`config.mk`:
```
export PLATFORM = ihp-sg13g2
export DESIGN_NAME = lshift_seq
export DESIGN_NICKNAME = d
export VERILOG_FILES = /design/src/rtl/shift_pkg.sv /design/src/rtl/lshift2_step.sv /design/src/rtl/lshift_seq.sv
export SDC_FILE = /design/constraint.sdc
export NUM_CORES = 1
export LEC_CHECK = 0
export BUFFER_PORTS_ARGS = -buffer_cell sg13g2_buf_4
export CORE_AREA = 22 22 143 146
export DETAILED_ROUTE_END_ITERATION = 12
export DIE_AREA = 0 0 165 168
export GPL_TIMING_DRIVEN = 0
export PLACE_DENSITY_LB_ADDON = 0.08
export SLEW_MARGIN = 30
export SYNTH_ARGS = -nofsm -noshare
export SYNTH_HDL_FRONTEND = slang
export SYNTH_SLANG_ARGS = --single-unit
```
`constraint.sdc`:
```
create_clock -name clk -period 1.1 [get_ports clk]
set_clock_uncertainty 0.15 [all_clocks]
set_input_delay 0.11 -clock clk [delete_from_list [all_inputs] [get_ports clk]]
set_output_delay 0.11 -clock clk [all_outputs]
set_load 0.02 [all_outputs]
```
`src/rtl/shift_pkg.sv`:
```
// Shared types and default widths for the left-shift sequencer
// and the jump-target datapath beside it.
package shift_pkg;

  localparam int DATA_W  = 26;
  localparam int OUT_W   = 32;
  localparam int SHAMT_W = 5;

  typedef enum logic [1:0] {
    S_IDLE,
    S_SHIFT,
    S_DONE
  } shseq_state_t;

endpackage

```
`src/rtl/lshift2_step.sv`:
```
// Combinational shift-left step by 0, 1 or 2 bits.
// Reports the bits pushed out past the MSB.
module lshift2_step #(
  parameter int W = 32
) (
  input  logic [W-1:0] x,
  input  logic [1:0]   amt,
  output logic [1:0]   out_bits,
  output logic [W-1:0] y
);

  always_comb begin
    out_bits = '0;
    y        = x;
    case (amt)
      2'd1: begin
        out_bits = {1'b0, x[W-1]};
        y        = {x[W-2:0], 1'b0};
      end
      2'd2: begin
        out_bits = x[W-1:W-2];
        y        = {x[W-3:0], 2'b00};
      end
      default: begin
        out_bits = '0;
        y        = x;
      end
    endcase
  end

endmodule

```
`src/rtl/lshift_seq.sv`:
```
// Multi-cycle left-shift sequencer: zero-extends the operand and
// shifts it two bits per cycle, one extra bit for odd amounts.
module lshift_seq
  import shift_pkg::*;
#(
  parameter int DATA_W  = shift_pkg::DATA_W,
  parameter int OUT_W   = shift_pkg::OUT_W,
  parameter int SHAMT_W = shift_pkg::SHAMT_W
) (
  input  logic               clk,
  input  logic               reset,
  input  logic               start_i,
  output logic               ready_o,
  input  logic [DATA_W-1:0]  din_i,
  input  logic [SHAMT_W-1:0] shamt_i,
  output logic               busy_o,
  output logic               valid_o,
  input  logic               ack_i,
  output logic [OUT_W-1:0]   dout_o,
  output logic               ovf_o
);

  shseq_state_t       state;
  shseq_state_t       state_nx;
  logic [OUT_W-1:0]   acc;
  logic [OUT_W-1:0]   acc_step;
  logic [SHAMT_W-1:0] cnt;
  logic [SHAMT_W-1:0] cnt_nx;
  logic               ovf;
  logic [1:0]         amt;
  logic [1:0]         out_bits;

  // Step size: two while at least two remain, then the odd leftover bit.
  always_comb begin
    amt = 2'd0;
    if (state == S_SHIFT) begin
      if (cnt > SHAMT_W'(1)) begin
        amt = 2'd2;
      end else begin
        amt = {1'b0, cnt[0]};
      end
    end
  end

  assign cnt_nx = cnt - SHAMT_W'(amt);

  lshift2_step #(
    .W (OUT_W)
  ) u_step (
    .x        (acc),
    .amt      (amt),
    .out_bits (out_bits),
    .y        (acc_step)
  );

  always_ff @(posedge clk) begin
    if (!reset) begin
      state <= S_IDLE;
    end else begin
      state <= state_nx;
    end
  end

  always_comb begin
    state_nx = state;
    unique case (state)
      S_IDLE: begin
        if (start_i) begin
          state_nx = (shamt_i == '0) ? S_DONE : S_SHIFT;
        end
      end
      S_SHIFT: begin
        if (cnt_nx == '0) begin
          state_nx = S_DONE;
        end
      end
      S_DONE: begin
        if (ack_i) begin
          state_nx = S_IDLE;
        end
      end
      default: state_nx = S_IDLE;
    endcase
  end

  always_comb begin
    ready_o = 1'b0;
    busy_o  = 1'b0;
    valid_o = 1'b0;
    unique case (1'b1)
      (state == S_IDLE):  ready_o = 1'b1;
      (state == S_SHIFT): busy_o  = 1'b1;
      (state == S_DONE):  valid_o = 1'b1;
      default: ;
    endcase
  end

  always_ff @(posedge clk) begin
    if (!reset) begin
      acc <= '0;
      cnt <= '0;
      ovf <= 1'b0;
    end else begin
      if (state == S_IDLE && start_i) begin
        acc <= OUT_W'(din_i);
        cnt <= shamt_i;
        ovf <= 1'b0;
      end else if (state == S_SHIFT) begin
        acc <= acc_step;
        cnt <= cnt_nx;
        ovf <= ovf | (|out_bits);
      end
    end
  end

  assign dout_o = acc;
  assign ovf_o  = ovf;

endmodule

```
`ihp-sg13g2_excerpts/config.mk`:
```
# From ihp-sg13g2/config.mk (excerpt)
# A value set with ?= is a default, which the design's own settings replace.
export DONT_USE_CELLS += \
sg13g2_lgcp_1 \
sg13g2_sighold \
sg13g2_slgcp_1 \
sg13g2_dfrbp_2
export IO_PLACER_V ?= Metal2
export IO_PLACER_H ?= Metal3
export MIN_ROUTING_LAYER    ?= Metal2
export MAX_ROUTING_LAYER    ?= Metal5
```
`ihp-sg13g2_excerpts/tech.lef`:
```
# From ihp-sg13g2/lef/sg13g2_tech.lef (excerpt)
LAYER Metal2
  TYPE ROUTING ;
  DIRECTION VERTICAL ;
  PITCH 0.48 ;
  WIDTH 0.20 ;
END Metal2
LAYER Metal3
  TYPE ROUTING ;
  DIRECTION HORIZONTAL ;
  PITCH 0.42 ;
  WIDTH 0.20 ;
END Metal3
LAYER Metal4
  TYPE ROUTING ;
  DIRECTION VERTICAL ;
  PITCH 0.48 ;
  WIDTH 0.20 ;
END Metal4
LAYER Metal5
  TYPE ROUTING ;
  DIRECTION HORIZONTAL ;
  PITCH 0.42 ;
  WIDTH 0.20 ;
END Metal5
# From ihp-sg13g2/lef/sg13g2_stdcell.lef (excerpt)
SITE CoreSite
  CLASS CORE ;
  SIZE 0.48 BY 3.78 ;
END CoreSite
```
`ihp-sg13g2_excerpts/setRC.tcl`:
```
# From ihp-sg13g2/setRC.tcl (excerpt)
# Resistance in kohm and capacitance in pF, per um of wire. Final timing uses extracted values instead.
set_layer_rc -layer Metal2 -resistance 2.53519E-03 -capacitance 1.69121E-04
set_layer_rc -layer Metal3 -resistance 1.54329E-03 -capacitance 1.82832E-04
set_layer_rc -layer Metal4 -resistance 6.31424E-04 -capacitance 1.66454E-04
set_layer_rc -layer Metal5 -resistance 6.84051E-04 -capacitance 8.57431E-05
set_wire_rc -signal -resistance 2.07259E-03 -capacitance 1.73072E-04
set_wire_rc -clock -resistance 2.48603E-03 -capacitance 1.44812E-04
```
`ihp-sg13g2_excerpts/cells.lib`:
```
/* Excerpt of the cell library that the flow read, with its values unchanged. It holds, for a
   selection of cell families, the type with the most instances after synthesis (run 1). It also
   covers part of the worst setup path after layout (run 1). Some of that path's arcs have their
   delay table, with only the index points near the path's slews and loads. Everything else is left
   out. */
/* ihp-sg13g2/lib/sg13g2_stdcell_typ_1p20V_25C.lib */
library (sg13g2_stdcell_typ_1p20V_25C) {
  delay_model : table_lookup;
  capacitive_load_unit (1,pf);
  leakage_power_unit : "1pW";
  time_unit : "1ns";
  voltage_unit : "1V";
  nom_temperature : 25;
  nom_voltage : 1.2;
  operating_conditions (sg13g2_stdcell_typ_1p20V_25C) {
    process : 1;
    temperature : 25;
    voltage : 1.2;
  }
  lu_table_template (TIMING_DELAY_7x7ds1) {
    variable_1 : input_net_transition;
    variable_2 : total_output_net_capacitance;
  }
  cell (sg13g2_a21oi_1) {
    area : 9.072;
    cell_leakage_power : 114.477;
    pin (Y) {
      direction : "output";
      function : "!((A1*A2)+B1)";
    }
    pin (A1) {
      direction : "input";
      capacitance : 0.00301392;
    }
    pin (A2) {
      direction : "input";
      capacitance : 0.00304949;
    }
    pin (B1) {
      direction : "input";
      capacitance : 0.00287829;
    }
  }
  cell (sg13g2_buf_1) {
    area : 7.2576;
    cell_leakage_power : 110.317;
    pin (X) {
      direction : "output";
      function : "A";
    }
    pin (A) {
      direction : "input";
      capacitance : 0.00226339;
    }
  }
  cell (sg13g2_buf_2) {
    area : 9.072;
    pin (X) {
      direction : "output";
      function : "A";
      timing () {
        related_pin : "A";
        timing_sense : positive_unate;
        timing_type : combinational;
        cell_fall (TIMING_DELAY_7x7ds1) {
          index_1 ("0.0186, 0.0966");
          index_2 ("0.001, 0.0468, 0.078");
          values ( \
            "0.0610477, 0.122568, 0.157706", \
            "0.0973287, 0.160149, 0.195372" \
          );
        }
      }
    }
    pin (A) {
      direction : "input";
      capacitance : 0.00261926;
    }
  }
  cell (sg13g2_buf_8) {
    area : 23.5872;
    pin (X) {
      direction : "output";
      function : "A";
      timing () {
        related_pin : "A";
        timing_sense : positive_unate;
        timing_type : combinational;
        cell_fall (TIMING_DELAY_7x7ds1) {
          index_1 ("0.0186, 0.0966");
          index_2 ("0.001, 0.1872");
          values ( \
            "0.0630408, 0.128584", \
            "0.100198, 0.166951" \
          );
        }
      }
    }
    pin (A) {
      direction : "input";
      capacitance : 0.00856578;
    }
  }
  cell (sg13g2_dfrbpq_1) {
    area : 48.9888;
    cell_leakage_power : 510.516;
    pin (Q) {
      direction : "output";
      function : "IQ";
    }
    pin (CLK) {
      direction : "input";
      capacitance : 0.00276968;
    }
    pin (D) {
      direction : "input";
      capacitance : 0.00141962;
    }
    pin (RESET_B) {
      direction : "input";
      capacitance : 0.00508666;
    }
    ff (IQ,IQN) {
      clear : "RESET_B'";
      clocked_on : "CLK";
      next_state : "D";
    }
  }
  cell (sg13g2_dfrbpq_2) {
    area : 50.8032;
    pin (Q) {
      direction : "output";
      function : "IQ";
      timing () {
        related_pin : "CLK";
        timing_sense : non_unate;
        timing_type : rising_edge;
        cell_fall (TIMING_DELAY_7x7ds1) {
          index_1 ("0.0186, 0.0966");
          index_2 ("0.001, 0.0468");
          values ( \
            "0.166796, 0.229169", \
            "0.204373, 0.266674" \
          );
        }
      }
    }
    pin (CLK) {
      direction : "input";
      capacitance : 0.00277906;
    }
    pin (D) {
      direction : "input";
      capacitance : 0.00142328;
    }
    pin (RESET_B) {
      direction : "input";
      capacitance : 0.00513072;
    }
    ff (IQ,IQN) {
      clear : "RESET_B'";
      clocked_on : "CLK";
      next_state : "D";
    }
  }
  cell (sg13g2_nor4_1) {
    area : 10.8864;
    cell_leakage_power : 99.7618;
    pin (Y) {
      direction : "output";
      function : "!(A+B+C+D)";
    }
    pin (A) {
      direction : "input";
      capacitance : 0.00298675;
    }
    pin (B) {
      direction : "input";
      capacitance : 0.003003;
    }
    pin (C) {
      direction : "input";
      capacitance : 0.00297233;
    }
    pin (D) {
      direction : "input";
      capacitance : 0.00283259;
    }
  }
  cell (sg13g2_nor4_2) {
    area : 21.7728;
    pin (Y) {
      direction : "output";
      function : "!(A+B+C+D)";
      timing () {
        related_pin : "B";
        timing_sense : negative_unate;
        timing_type : combinational;
        cell_fall (TIMING_DELAY_7x7ds1) {
          index_1 ("0.0966, 0.174, 0.3294");
          index_2 ("0.001, 0.0468");
          values ( \
            "0.0602531, 0.130685", \
            "0.0791979, 0.167678", \
            "0.105038, 0.224296" \
          );
        }
      }
    }
    pin (A) {
      direction : "input";
      capacitance : 0.00575888;
    }
    pin (B) {
      direction : "input";
      capacitance : 0.00571716;
    }
    pin (C) {
      direction : "input";
      capacitance : 0.00567206;
    }
    pin (D) {
      direction : "input";
      capacitance : 0.00553397;
    }
  }
  cell (sg13g2_o21ai_1) {
    area : 9.072;
    cell_leakage_power : 126.64;
    pin (Y) {
      direction : "output";
      function : "!((A1+A2)*B1)";
    }
    pin (A1) {
      direction : "input";
      capacitance : 0.00337155;
    }
    pin (A2) {
      direction : "input";
      capacitance : 0.0033406;
    }
    pin (B1) {
      direction : "input";
      capacitance : 0.00320963;
    }
  }
  cell (sg13g2_or4_1) {
    area : 14.5152;
    pin (X) {
      direction : "output";
      function : "(A+B+C+D)";
      timing () {
        related_pin : "C";
        timing_sense : positive_unate;
        timing_type : combinational;
        cell_fall (TIMING_DELAY_7x7ds1) {
          index_1 ("0.0186, 0.0966, 0.174");
          index_2 ("0.001, 0.0234");
          values ( \
            "0.166238, 0.252877", \
            "0.191865, 0.279143", \
            "0.213231, 0.301363" \
          );
        }
      }
    }
    pin (A) {
      direction : "input";
      capacitance : 0.00258785;
    }
    pin (B) {
      direction : "input";
      capacitance : 0.00249715;
    }
    pin (C) {
      direction : "input";
      capacitance : 0.00246439;
    }
    pin (D) {
      direction : "input";
      capacitance : 0.00238229;
    }
  }
}
```
* After elaboration in Yosys (flattened, before gate mapping)
Cells that the tools add are included.
Storage, ports and cells: bits in registers 40, output and inout port bits 36
Operators by class: add/subtract/negate cells 1, magnitude comparators 1, equality and inequality tests 7, mux-type cells 16, bitwise gates (word level) 2, reductions and logical operators 12
Operators with widths (count):
- 32-bit one-hot mux with 2 select lines | 1
- 26-bit 2-to-1 mux | 2
- 2-bit 2-to-1 mux | 6
- 5-bit zero test | 2
- 5-bit 2-to-1 mux | 2
- 2-bit one-hot mux with 3 select lines | 1
- 5-bit by 1-bit > comparator with 1-bit output, second input constant | 1
- 5-bit by 2-bit subtractor with 5-bit output | 1
- 2-bit by 1-bit == test with 1-bit output, second input constant | 2
- 2-bit == test, second input constant | 2
- 2-bit inequality test, second input constant | 2
- 2-bit one-hot mux with 2 select lines | 1
- 2-bit AND reduction | 2
- 2-bit nonzero test | 2
- 2-bit OR reduction | 2
- 1-bit 2-to-1 mux | 3
- 3-bit AND reduction | 1
- 3-bit nonzero test | 1
- 2-bit zero test | 1
- 2-bit by 1-bit inequality test with 1-bit output, second input constant | 1
- 1-bit logical AND | 1
- 1-bit NOT | 1
- 1-bit OR | 1

* Longest topological paths before layout
Gate-level depths: netlist (run 1).
depth after elaboration 7, depth in mapped cells 7

* Modules after synthesis
Synthesis (run 1) repeated with hierarchy kept, for this count alone.
Unflattened totals: cell total of the unflattened synthesis 374, area total of the unflattened synthesis 6250.5 um^2
By module, submodules not included:
- lshift_seq | times used 1, cells an instance 262, area an instance 4178.4 um^2
- lshift2_step | times used 1, cells an instance 112, area an instance 2072.0 um^2

* Worst setup path after synthesis (run 1)
Ideal clock, no wire load.
path kind reg-to-reg, start register state[0], end register acc[22], in the netlist dout_o[22], library setup time 0.123 ns, data arrival time 0.949 ns, path slack -0.122 ns, stages on the path, launching flop included 8, path buffers 3, clock period less this slack 1.222 ns, path through dfrbpq_1 -> buf_2 -> nor2_1 -> nand2_1 -> buf_2 -> buf_2 -> o21ai_1 -> nor4_1
On the way: longest elaborated chain between the ends 6, elaborated cells between the ends (all ways) 12, those cells by class eq/ne: 3; mux: 4; reduce/logical: 5
RTL lines:
- start: declaration | line lshift_seq.sv:23 | shseq_state_t state;
- start signal: assignment | line lshift_seq.sv:60 | state <= state_nx;
- 2-bit by 1-bit == test with 1-bit output | line lshift_seq.sv:36, lshift_seq.sv:108
- 2-bit 2-to-1 mux | line lshift_seq.sv:36 | if (state == S_SHIFT) begin
- 2-bit == test or 2-bit by 1-bit == test with 1-bit output (tied branches) | line lshift2_step.sv:15 | case (amt)
- 32-bit one-hot mux with 2 select lines | line lshift2_step.sv:15
- 26-bit 2-to-1 mux | line lshift_seq.sv:108 | end else if (state == S_SHIFT) begin
- 26-bit 2-to-1 mux | line lshift_seq.sv:104 | if (state == S_IDLE && start_i) begin
- end signal: assignment | line lshift_seq.sv:105 | acc <= OUT_W'(din_i);
- end signal: assignment | line lshift_seq.sv:109 | acc <= acc_step;
- end: declaration | line lshift_seq.sv:25 | logic [OUT_W-1:0] acc;
Several ways; a longest one is shown, not always the timed one. The select of a mux whose other input is x is not followed. A chain may end at the register's enable or synchronous reset.

* Worst setup path after layout (run 1)
start register cnt[4], end register acc[8], in the netlist dout_o[8]
On the way: longest elaborated chain between the ends 7, elaborated cells between the ends (all ways) 10, those cells by class order compare: 1; eq/ne: 2; mux: 5; reduce/logical: 2
RTL lines:
- start: declaration | line lshift_seq.sv:27 | logic [SHAMT_W-1:0] cnt;
- start signal: assignment | line lshift_seq.sv:106 | cnt <= shamt_i;
- start signal: assignment | line lshift_seq.sv:110 | cnt <= cnt_nx;
- 5-bit by 1-bit > comparator with 1-bit output * | line lshift_seq.sv:37 | if (cnt > SHAMT_W'(1)) begin
- 2-bit 2-to-1 mux * | line lshift_seq.sv:37
- 2-bit 2-to-1 mux * | line lshift_seq.sv:36
- 2-bit == test or 2-bit by 1-bit == test with 1-bit output (tied branches) | line lshift2_step.sv:15
- 32-bit one-hot mux with 2 select lines | line lshift2_step.sv:15
- 26-bit 2-to-1 mux | line lshift_seq.sv:108
- 26-bit 2-to-1 mux | line lshift_seq.sv:104
Every way passes the cells marked *; elsewhere a longest branch is shown, timed or not. The select of a mux whose other input is x is not followed.

* Cells and area after synthesis (run 1), for the excerpt's cell types
Instances and area:
- nor4_1 | count 48, area of all instances 522.5 um^2
- dfrbpq_1 | count 40, area of all instances 1959.6 um^2
- o21ai_1 | count 34, area of all instances 308.4 um^2
- buf_1 | count 21, area of all instances 152.4 um^2
- a21oi_1 | count 14, area of all instances 127.0 um^2
- buf_2 | count 7, area of all instances 63.5 um^2
- nor4_2 | count 1, area of all instances 21.8 um^2
- or4_1 | count 1, area of all instances 14.5 um^2
- other types (15) | count 126, area of all instances 1090.4 um^2
- total | count 292, area of all instances 4260.1 um^2

* Cell delays on the worst setup path of the routed design (run 1)
Extracted parasitics: loads include the wires, and delays are computed at the effective capacitance, not at the whole load.
Launch: path kind reg-to-reg, launch clock arrival 0.2339 ns
Arc by arc:
- dfrbpq_2 | arc CLK to Q, edge in and out rise to fall, input wire delay 0.0000 ns, slew at the input 0.0468 ns, output load 0.0150 pF, arc delay 0.1994 ns, arrival at the output 0.4334 ns
- buf_2 | arc A to X, edge in and out fall to fall, input wire delay 0.0002 ns, slew at the input 0.0360 ns, output load 0.0072 pF, arc delay 0.0775 ns, arrival at the output 0.5110 ns
- or4_1 | arc C to X, edge in and out fall to fall, input wire delay 0.0000 ns, slew at the input 0.0246 ns, output load 0.0097 pF, arc delay 0.2018 ns, arrival at the output 0.7129 ns
- buf_8 | arc A to X, edge in and out fall to fall, input wire delay 0.0001 ns, slew at the input 0.0617 ns, output load 0.0555 pF, arc delay 0.1022 ns, arrival at the output 0.8152 ns
- buf_8 | arc A to X, edge in and out fall to fall, input wire delay 0.0018 ns, slew at the input 0.0364 ns, output load 0.0213 pF, arc delay 0.0786 ns, arrival at the output 0.8955 ns
- buf_4 | arc A to X, edge in and out fall to fall, input wire delay 0.0003 ns, slew at the input 0.0238 ns, output load 0.0540 pF, arc delay 0.1011 ns, arrival at the output 0.9970 ns
- nor4_1 | arc D to Y, edge in and out fall to rise, input wire delay 0.0014 ns, slew at the input 0.0550 ns, output load 0.0076 pF, arc delay 0.1617 ns, arrival at the output 1.1600 ns
- nor4_2 | arc B to Y, edge in and out rise to fall, input wire delay 0.0001 ns, slew at the input 0.1826 ns, output load 0.0032 pF, arc delay 0.0849 ns, arrival at the output 1.2450 ns
End of the path: data arrival time 1.2450 ns, required time 1.0728 ns, path slack -0.1722 ns

==> impl_metrics.tcl, run 1 <==
set metrics [dict create \
    period_minus_slack_ns 1.27 \
    taps 0 \
    synth.distinct_cells 23 \
    die-area_um2 27700 \
    grt_pass1_vias 3027 \
    internal_power_mw 3.79 \
    status "complete, but fails checks" \
    dp_worst_setup_slack_ns -0.666 \
    failed_checks "negative setup slack" \
    grt_setup_unrepaired "yes" \
    yosys.cell_count.top_type "nor4_1" \
    required_ns 1.07 \
    numCtsBuffers 9 \
    leakage_nw 482 \
    cts_max_level 3 \
    arrival_ns 1.25 \
    core_area_um2 14600 \
    use_metal4_pct 0 \
    yosys_register_bits 40 \
    gp_congestion 0.510 \
    relSlewSlack_pct 91.1 \
    final-setup-viol-count 35 \
    p_switching_mw 1.50 \
    seq_power_share_pct 45.6 \
    grt_antenna_before_repair 0 \
    drcViolationCount 0 \
    critPathKind "register to register" \
    grt_usage_pct 6.43 \
    ys_top_cells_by_area "dfrbpq_1, nor4_1, o21ai_1" \
    metal2_usage_pct 15.1 \
    synth_top_area_share_pct 46.0 \
    initial_utilization_pct 29.2 \
    irDropWorstVdd_uv 11100 \
    final_hold_viol_count 0 \
    switching_share_pct 28.3 \
    cts_tree "built" \
    postSynthAreaPerCell_um2 14.6 \
    die_h_um 168 \
    grt.busiest_layer "Metal2" \
    maxCapViolations 0 \
    cts.sinks 40 \
    cp-start-kind "register" \
    cts_buffer_depth 2 \
    cts-root-buf "buf_4" \
    insertion_delay_ns 0.24 \
    finalInstanceArea_um2 7890 \
    io_buffer_count 69 \
    ys_warn_count 1 \
    wl_per_cell_um 26.0 \
    pwr-share-clk_pct 14.3 \
    place_inst 426 \
    place_area_um2 5790 \
    fin_nets 538 \
    rows 32 \
    fillCellCount 825 \
    dr.first_iter.drc_count 109 \
    globalRouteOverflowTotal 0 \
    vias 2796 \
    period_share_pct 116 \
    max_freq_mhz 786 \
    final_cells 508 \
    areaGrowthSynthToFinish_pct 85.2 \
    finalMaxSlewViolations 0 \
    routed_wl_um 13200 \
    antenna_cells 0 \
    io-pin-count 71 \
    dr.pass1.iters 4 \
    syn_inst 292 \
    dpl.hpwl_um 9630 \
    setup_slack_ns -0.172 \
    grt_pass1_wl_um 20000 \
    metal3_usage_pct 11.0 \
    cts.reportedPaths.clkPinSlew_ns 0.05 \
    grt_start_max_net_pins 9 \
    cp_max_fo 8 \
    final_antenna_net_count 0 \
    avgViaCountPerCell 5.50 \
    synth_area_um2 4260 \
    die_w_um 165 \
    worstHoldPathType "input port to register" \
    yosysSeqAreaShare_pct 46.0 \
    powerDensity_nw_per_um2 670 \
    tightest_slew_ns 0.223 \
    end_kind "register" \
    yosys.area.top_type "dfrbpq_1" \
    drive_gt1_share_pct 38.0 \
    synth_common_cells "nor4_1, dfrbpq_1, nor2_1, o21ai_1, nor3_1" \
    ys.flop_type "dfrbpq_1" \
    drv_fanout 0 \
    combPwrFrac_pct 40.0 \
]
-- cell families after synthesis --
kind of cell,Yosys count,synth area share [%]
AND/OR/NAND/NOR,163,35.9
AO/OA/AOI/OAI,53,11.7
flip-flops,40,46.0
buffers and inverters,34,5.83
multiplexers,1,0.426
other,1,0.170
-- power groups by stage --
stage	Sequential (mW)	Combinational (mW)	Clock, mW
floorplan	2.47	0.631	0
global placement	2.42	1.22	0
detailed placement	2.42	1.30	0
CTS	2.39	1.77	0.780
global route	2.43	2.27	0.836
finish	2.41	2.12	0.758
-- sequential cells by signal, indices dropped and copies added (netlist names) --
name and count:
cnt 5, dout_o 32, ovf_o 1, state 2
-- metal layers --
metal | part of all wire, % | routed length (um)
Metal2 | 52 | 6880
Metal3 | 46 | 6100
Metal4 | 1.8 | 238
Metal5 | 0 | 0
-- stage by stage --
step                      utilization, %  hold WS [ns]  setup TNS (ns)  total power, mW
final                               54.1        0.0262           -3.61             5.29
after global routing                54.1        0.0217           -6.15             5.54
after CTS                           49.1        0.0190           -5.48             4.94
after detailed placement            39.7         0.129          -19.53             3.72
after global placement              38.4         0.128           -6.84             3.64
after floorplan                        -        0.0588          -0.112             3.10
-- final timing paths --
kind | end | slack, ns | start | depth (start not counted)
setup / recovery | dout_o[8] | -0.17 | cnt[4] | 7
hold / removal | dout_o[26] | 0.03 | reset | 4
setup reg to reg | dout_o[8] | -0.17 | cnt[4] | 7
hold reg to reg | ovf_o | 0.14 | ovf_o | 2
-- placed cells by master, fill, tap and decap left out --
master,count
inv_2,2
buf_1,49
nor2b_1,4
a221oi_1,2
a21o_1,1
dlygate4sd3_1,31
nor2_2,13
and2_2,1
o21ai_1,34
nor3_2,6
a21oi_2,4
buf_4,80
nor4_2,31
inv_1,3
a21oi_1,10
nor2_1,25
nand2b_2,1
dfrbpq_1,34
nor4_1,18
inv_8,1
nand2_1,6
buf_16,9
nand2b_1,10
buf_8,22
dfrbpq_2,6
nand4_1,1
nand3b_1,7
buf_2,14
nor3_1,27
and2_1,3
a22oi_1,2
tiehi,40
nand2_2,2
nor2b_2,1
nand3_1,6
or4_1,1
mux2_1,1
-- worst max-delay path, cell delays in order, from the launching register on --
cell	delay (ns)
dfrbpq_2	0.20
buf_2	0.08
or4_1	0.20
buf_8	0.10
buf_8	0.08
buf_4	0.10
nor4_1	0.16
nor4_2	0.08
-- layout make-up --
class                      count  area, um2  share of cell area (%)
clock buffer                  16        181                    2.30
sequential                    40       1970                    25.0
inverter                       6       49.0                   0.621
tie                           40        290                    3.68
timing repair buffer         163       2490                    31.5
buffer                        26        408                    5.17
multi-input combinational    217       2500                    31.7
-- what timing repair did --
action                                  4_1_cts  5_1_grt
setup buffers                                32       15
hold buffers                                 31        0
gates resized for setup                      80       86
endpoints found under the hold margin        30        0
endpoints found under the setup margin       42       43
pin swaps                                    23       30
Power figures use the tool's default switching activity.
==> run 2: changes to the inputs <==
--- a/config.mk
+++ b/config.mk
@@ -15,3 +15,4 @@
 export SYNTH_ARGS = -nofsm -noshare
 export SYNTH_HDL_FRONTEND = slang
 export SYNTH_SLANG_ARGS = --single-unit
+export TNS_END_PERCENT = 50
==> impl_metrics.tcl, run 2 (synthesized netlist as in run 1, its figures left out) <==
set metrics [dict create \
    status "complete, but fails checks" \
    failed_checks "negative setup slack" \
    drv_fanout 0 \
    die-area_um2 27700 \
    cts.sinks 40 \
    max_freq_mhz 786 \
    maxCapViolations 0 \
    dr.first_iter.drc_count 140 \
    grt_antenna_before_repair 0 \
    avgViaCountPerCell 5.53 \
    grt_setup_unrepaired "yes" \
    largest_reg_flops 32 \
    period_share_pct 116 \
    final_antenna_net_count 0 \
    die_h_um 168 \
    dr.pass1.iters 4 \
    fin_nets 525 \
    switching_share_pct 28.4 \
    cts_max_level 3 \
    final_cells 495 \
    irDropWorstVdd_uv 8510 \
    io-pin-count 71 \
    initial_utilization_pct 29.2 \
    tightest_slew_ns 0.212 \
    period_minus_slack_ns 1.27 \
    gp_congestion 0.510 \
    routed_wl_um 12800 \
    combPwrFrac_pct 36.5 \
    drive_gt1_share_pct 34.1 \
    cp_max_fo 8 \
    final_hold_viol_count 0 \
    finalInstanceArea_um2 7400 \
    globalRouteOverflowTotal 0 \
    required_ns 1.07 \
    powerDensity_nw_per_um2 671 \
    io_buffer_count 69 \
    worstHoldPathType "input port to register" \
    cp-start-kind "register" \
    rows 32 \
    drcViolationCount 0 \
    cts.reportedPaths.clkPinSlew_ns 0.05 \
    finalMaxSlewViolations 0 \
    end_kind "register" \
    mostFrequentLayoutCells "buf_4, buf_1, tiehi" \
    critPathKind "register to register" \
    die_w_um 165 \
    fillCellCount 863 \
    wl_per_cell_um 25.9 \
    grt_pass1_wl_um 19700 \
    relSlewSlack_pct 91.5 \
    core_area_um2 14600 \
    areaGrowthSynthToFinish_pct 73.7 \
    numCtsBuffers 9 \
    pwr-share-clk_pct 15.1 \
    insertion_delay_ns 0.24 \
    cts_tree "built" \
    place_area_um2 5790 \
    dpl.hpwl_um 9630 \
    place_inst 426 \
    seq_power_share_pct 48.4 \
    grt_usage_pct 6.33 \
    cts_buffer_depth 2 \
    vias 2737 \
    setup_slack_ns -0.172 \
    taps 0 \
    internal_power_mw 3.56 \
    leakage_nw 500 \
    p_switching_mw 1.41 \
    cts-root-buf "buf_4" \
    grt_start_max_net_pins 9 \
    antenna_cells 0 \
    final_common_cell "buf_4" \
    arrival_ns 1.24 \
    final-setup-viol-count 37 \
    grt_pass1_vias 2988 \
]
==> run 2: layout make-up <==
type | count | area, um2 | share of cell area [%]
buffer | 26 | 310 | 4.19
sequential | 40 | 1970 | 26.6
multi-input combinational | 217 | 2400 | 32.4
timing repair buffer | 150 | 2210 | 29.9
clock buffer | 16 | 181 | 2.45
inverter | 6 | 39.9 | 0.539
tie | 40 | 290 | 3.92
==> run 2: through the flow <==
stage               util [%]  hold slack (ns)  power [mW]  worst slack, ns  TNS, ns
floorplan                  -           0.0588        3.10         -0.00565   -0.112
finish                  50.8           0.0202        4.97           -0.172    -4.19
detailed placement      39.7            0.129        3.72           -0.666   -19.53
global route            50.8           0.0155        5.21           -0.268    -7.40
CTS                     48.1           0.0192        4.85           -0.202    -5.31
global placement        38.4            0.128        3.64           -0.230    -6.84
==> run 2: timing repair <==
action,in CTS,in global routing
endpoints found under the setup margin,42,41
hold endpoints to repair,31,0
gates resized for setup,69,51
hold buffers,32,0
setup buffers,17,11
pin swaps,14,23
==> run 2: final timing paths <==
kind,startpoint,endpoint,slack [ns],cells after the start
setup / recovery,state[0],dout_o[6],-0.17,6
hold / removal,start_i,state[1],0.02,4
setup reg to reg,state[0],dout_o[6],-0.17,6
hold reg to reg,ovf_o,ovf_o,0.14,2
==> run 2: power groups by stage <==
stage | Clock, mW | Sequential [mW] | Combinational, mW
5_1_grt | 0.836 | 2.43 | 1.95
4_1_cts | 0.780 | 2.39 | 1.68
6_report | 0.752 | 2.40 | 1.81
2_1_floorplan | 0 | 2.47 | 0.631
3_5_place_dp | 0 | 2.42 | 1.30
3_3_place_gp | 0 | 2.42 | 1.22
==> run 2: worst max-delay path, stage by stage (launching register included) <==
cell and delay (ns):
dfrbpq_2 0.23, nand2b_1 0.11, buf_2 0.12, buf_1 0.09
buf_2 0.14, nor4_1 0.21, nor4_2 0.09
==> run 2: routing by layer <==
layer | global-route usage (%) | vias up | share of wire [%] | wire [um]
Metal4 | 0 | 2 | 0.99 | 127
Metal5 | 0 | - | 0.27 | 35
Metal1 | - | 1455 | - | -
Metal2 | 14.8 | 1247 | 51 | 6570
Metal3 | 10.9 | 33 | 47 | 6070
==> run 3: changes to the inputs <==
--- a/config.mk
+++ b/config.mk
@@ -6,13 +6,14 @@
 export NUM_CORES = 1
 export LEC_CHECK = 0
 export BUFFER_PORTS_ARGS = -buffer_cell sg13g2_buf_4
-export CORE_AREA = 22 22 143 146
+export CORE_AREA = 22 22 168 171
 export DETAILED_ROUTE_END_ITERATION = 12
-export DIE_AREA = 0 0 165 168
+export DIE_AREA = 0 0 190 193
 export GPL_TIMING_DRIVEN = 0
 export PLACE_DENSITY_LB_ADDON = 0.08
 export SLEW_MARGIN = 30
 export SYNTH_ARGS = -nofsm -noshare
 export SYNTH_HDL_FRONTEND = slang
+export SYNTH_HIERARCHICAL = 1
 export SYNTH_SLANG_ARGS = --single-unit
 export TNS_END_PERCENT = 50
==> impl_metrics.tcl, run 3 <==
set metrics [dict create \
    failed_checks "negative setup slack" \
    final_antenna_net_count 0 \
    maxCapViolations 0 \
    dr.first_iter.drc_count 173 \
    io-pin-count 71 \
    ys.flop_type "dfrbpq_1" \
    avgViaCountPerCell 5.81 \
    wl_metal2_um 8520 \
    utilization_pct 40.1 \
    cts.sinks 40 \
    synth_common_cells "mux2_1, o21ai_1, dfrbpq_1, inv_1, a221oi_1" \
    io_buffer_count 69 \
    ys_top_cells_by_area "dfrbpq_1, mux2_1, o21ai_1" \
    yosys.cell_count.top_type "mux2_1" \
    postSynthAreaPerCell_um2 16.7 \
    synth_top_area_share_pct 31.4 \
    yosys_register_bits 40 \
    dpl.hpwl_um 12400 \
    irDropWorstVdd_uv 5750 \
    dr.pass1.iters 4 \
    fin_total_pwr_mw 5.00 \
    yosys.area.top_type "dfrbpq_1" \
    areaGrowthSynthToFinish_pct 38.0 \
    place_area_um2 7760 \
    initial_utilization_pct 29.1 \
    cts_buffer_depth 2 \
    taps 0 \
    drcViolationCount 0 \
    routed_wl_um 16100 \
    leakage_nw 875 \
    ys_warn_count 4 \
    die_w_um 190 \
    powerDensity_nw_per_um2 580 \
    drive_gt1_share_pct 28.1 \
    critPathKind "register to register" \
    cp-start-kind "register" \
    gp_congestion 0.515 \
    synth.distinct_cells 35 \
    die_h_um 193 \
    setup_slack_ns -0.572 \
    drv_fanout 0 \
    period_share_pct 152 \
    grt_setup_unrepaired "yes" \
    cts_tree "built" \
    max_freq_mhz 598 \
    finalInstanceArea_um2 8620 \
    arrival_ns 1.56 \
    syn_inst 374 \
    cts.reportedPaths.clkPinSlew_ns 0.03 \
    cts-root-buf "buf_8" \
    required_ns 0.99 \
    rows 39 \
    grt_usage_pct 5.99 \
    cp_max_fo 8 \
    core_area_um2 21500 \
    final-setup-viol-count 36 \
    period_minus_slack_ns 1.67 \
    dr_wl_metal3_um 7090 \
    wl_per_cell_um 29.2 \
    numCtsBuffers 9 \
    vias 3191 \
    tightest_slew_ns 0.230 \
    fin_nets 579 \
    status "complete, but fails checks" \
    largest_reg_flops 32 \
    metal4_length_um 446 \
    final_hold_viol_count 0 \
    grt_antenna_before_repair 0 \
    final_common_cell "mux2_1" \
    die-area_um2 36700 \
    grt_pass1_wl_um 24300 \
    antenna_cells 0 \
    relSlewSlack_pct 90.8 \
    worstHoldPathType "input port to register" \
    cts_max_level 3 \
    end_kind "register" \
    timing.setup.tns_ns -17.93 \
    finalMaxSlewViolations 0 \
    rrSetupSlack_ns -0.57 \
    hold_ws_ns 0.0183 \
    globalRouteOverflowTotal 0 \
    mostFrequentLayoutCells "mux2_1, buf_4, o21ai_1" \
    yosysSeqAreaShare_pct 31.4 \
    grt_start_max_net_pins 9 \
    synth_area_um2 6250 \
    grt_pass1_vias 3393 \
    insertion_delay_ns 0.18 \
]
-- run 3: cell count changes in the layout (fill, tap and decap cells not counted), moves of 16 or more --
cell / change
mux2_1: +86
dlygate4sd3_1: -29
nor3_1: -29
a221oi_1: +27
inv_1: +26
o21ai_1: +25
nor4_2: -24
nor2_1: -22
nor4_1: -21
nand2b_1: +16
-- run 3: repair_timing --
action                                  in CTS  in global routing
endpoints found under the setup margin      41                 43
resized for setup                           46                 20
pin swaps                                    8                 11
setup buffers                               12                  8
hold buffers                                 3                  0
endpoints found under the hold margin        6                  0
-- run 3: layout make-up --
| cell class | instances | area (um2) |
|---|---|---|
| tie | 40 | 290 |
| inverter | 34 | 196 |
| clock buffer | 16 | 263 |
| fill | 1357 | 12900 |
| buffer | 28 | 553 |
| multi-input combinational | 269 | 3550 |
| sequential | 40 | 1970 |
| timing repair buffer | 122 | 1800 |
-- run 3: report_power, final --
| group | total (mW) | internal (mW) | switching [mW] |
|---|---|---|---|
| sequential | 2.39 | 2.19 | 0.203 |
| clock | 1.13 | 0.673 | 0.454 |
| combinational | 1.48 | 0.834 | 0.645 |
| total | 5.00 | 3.70 | 1.30 |
-- run 3: per-stage QoR --
stage,std cells,setup slack [ns]
2_1_floorplan,413,-0.457
3_3_place_gp,482,-0.645
3_5_place_dp,513,-1.75
4_1_cts,543,-0.693
5_1_grt,549,-0.678
6_report,549,-0.572
-- run 3: path summary, 6_finish.rpt --
| check | depth (start not counted) | from | endpoint |
|---|---|---|---|
| max | 13 | state[1] | dout_o[4] |
| min | 4 | ack_i | state[1] |
| max reg2reg | 13 | state[1] | dout_o[4] |
| min reg2reg | 2 | ovf_o | ovf_o |
-- run 3: cells by family (layout without fill, tap and decap cells) --
kind of cell	after synthesis	in the layout	synth area share (%)
flip-flops	40	40	31.4
multiplexers	93	93	27.2
AO/OA/AOI/OAI	103	103	17.6
other	1	40	0.116
buffers and inverters	64	200	12.4
AND/OR/NAND/NOR	73	73	11.3
-- run 3: worst max-delay path, cell delays in order (launching register included) --
cell and delay [ns]:
dfrbpq_2 0.19, nand2b_2 0.12, inv_4 0.05, buf_16 0.07, buf_16 0.06, and4_2 0.21
buf_16 0.10, buf_16 0.07, buf_16 0.07, buf_16 0.07, mux2_1 0.15, mux2_1 0.13
inv_2 0.03, a221oi_1 0.06
-- run 3: metal layers --
layer	global-route usage, %	part of all wire [%]
Metal2	15.1	53
Metal3	9.45	44
Metal4	0.137	2.8
Metal5	0	0
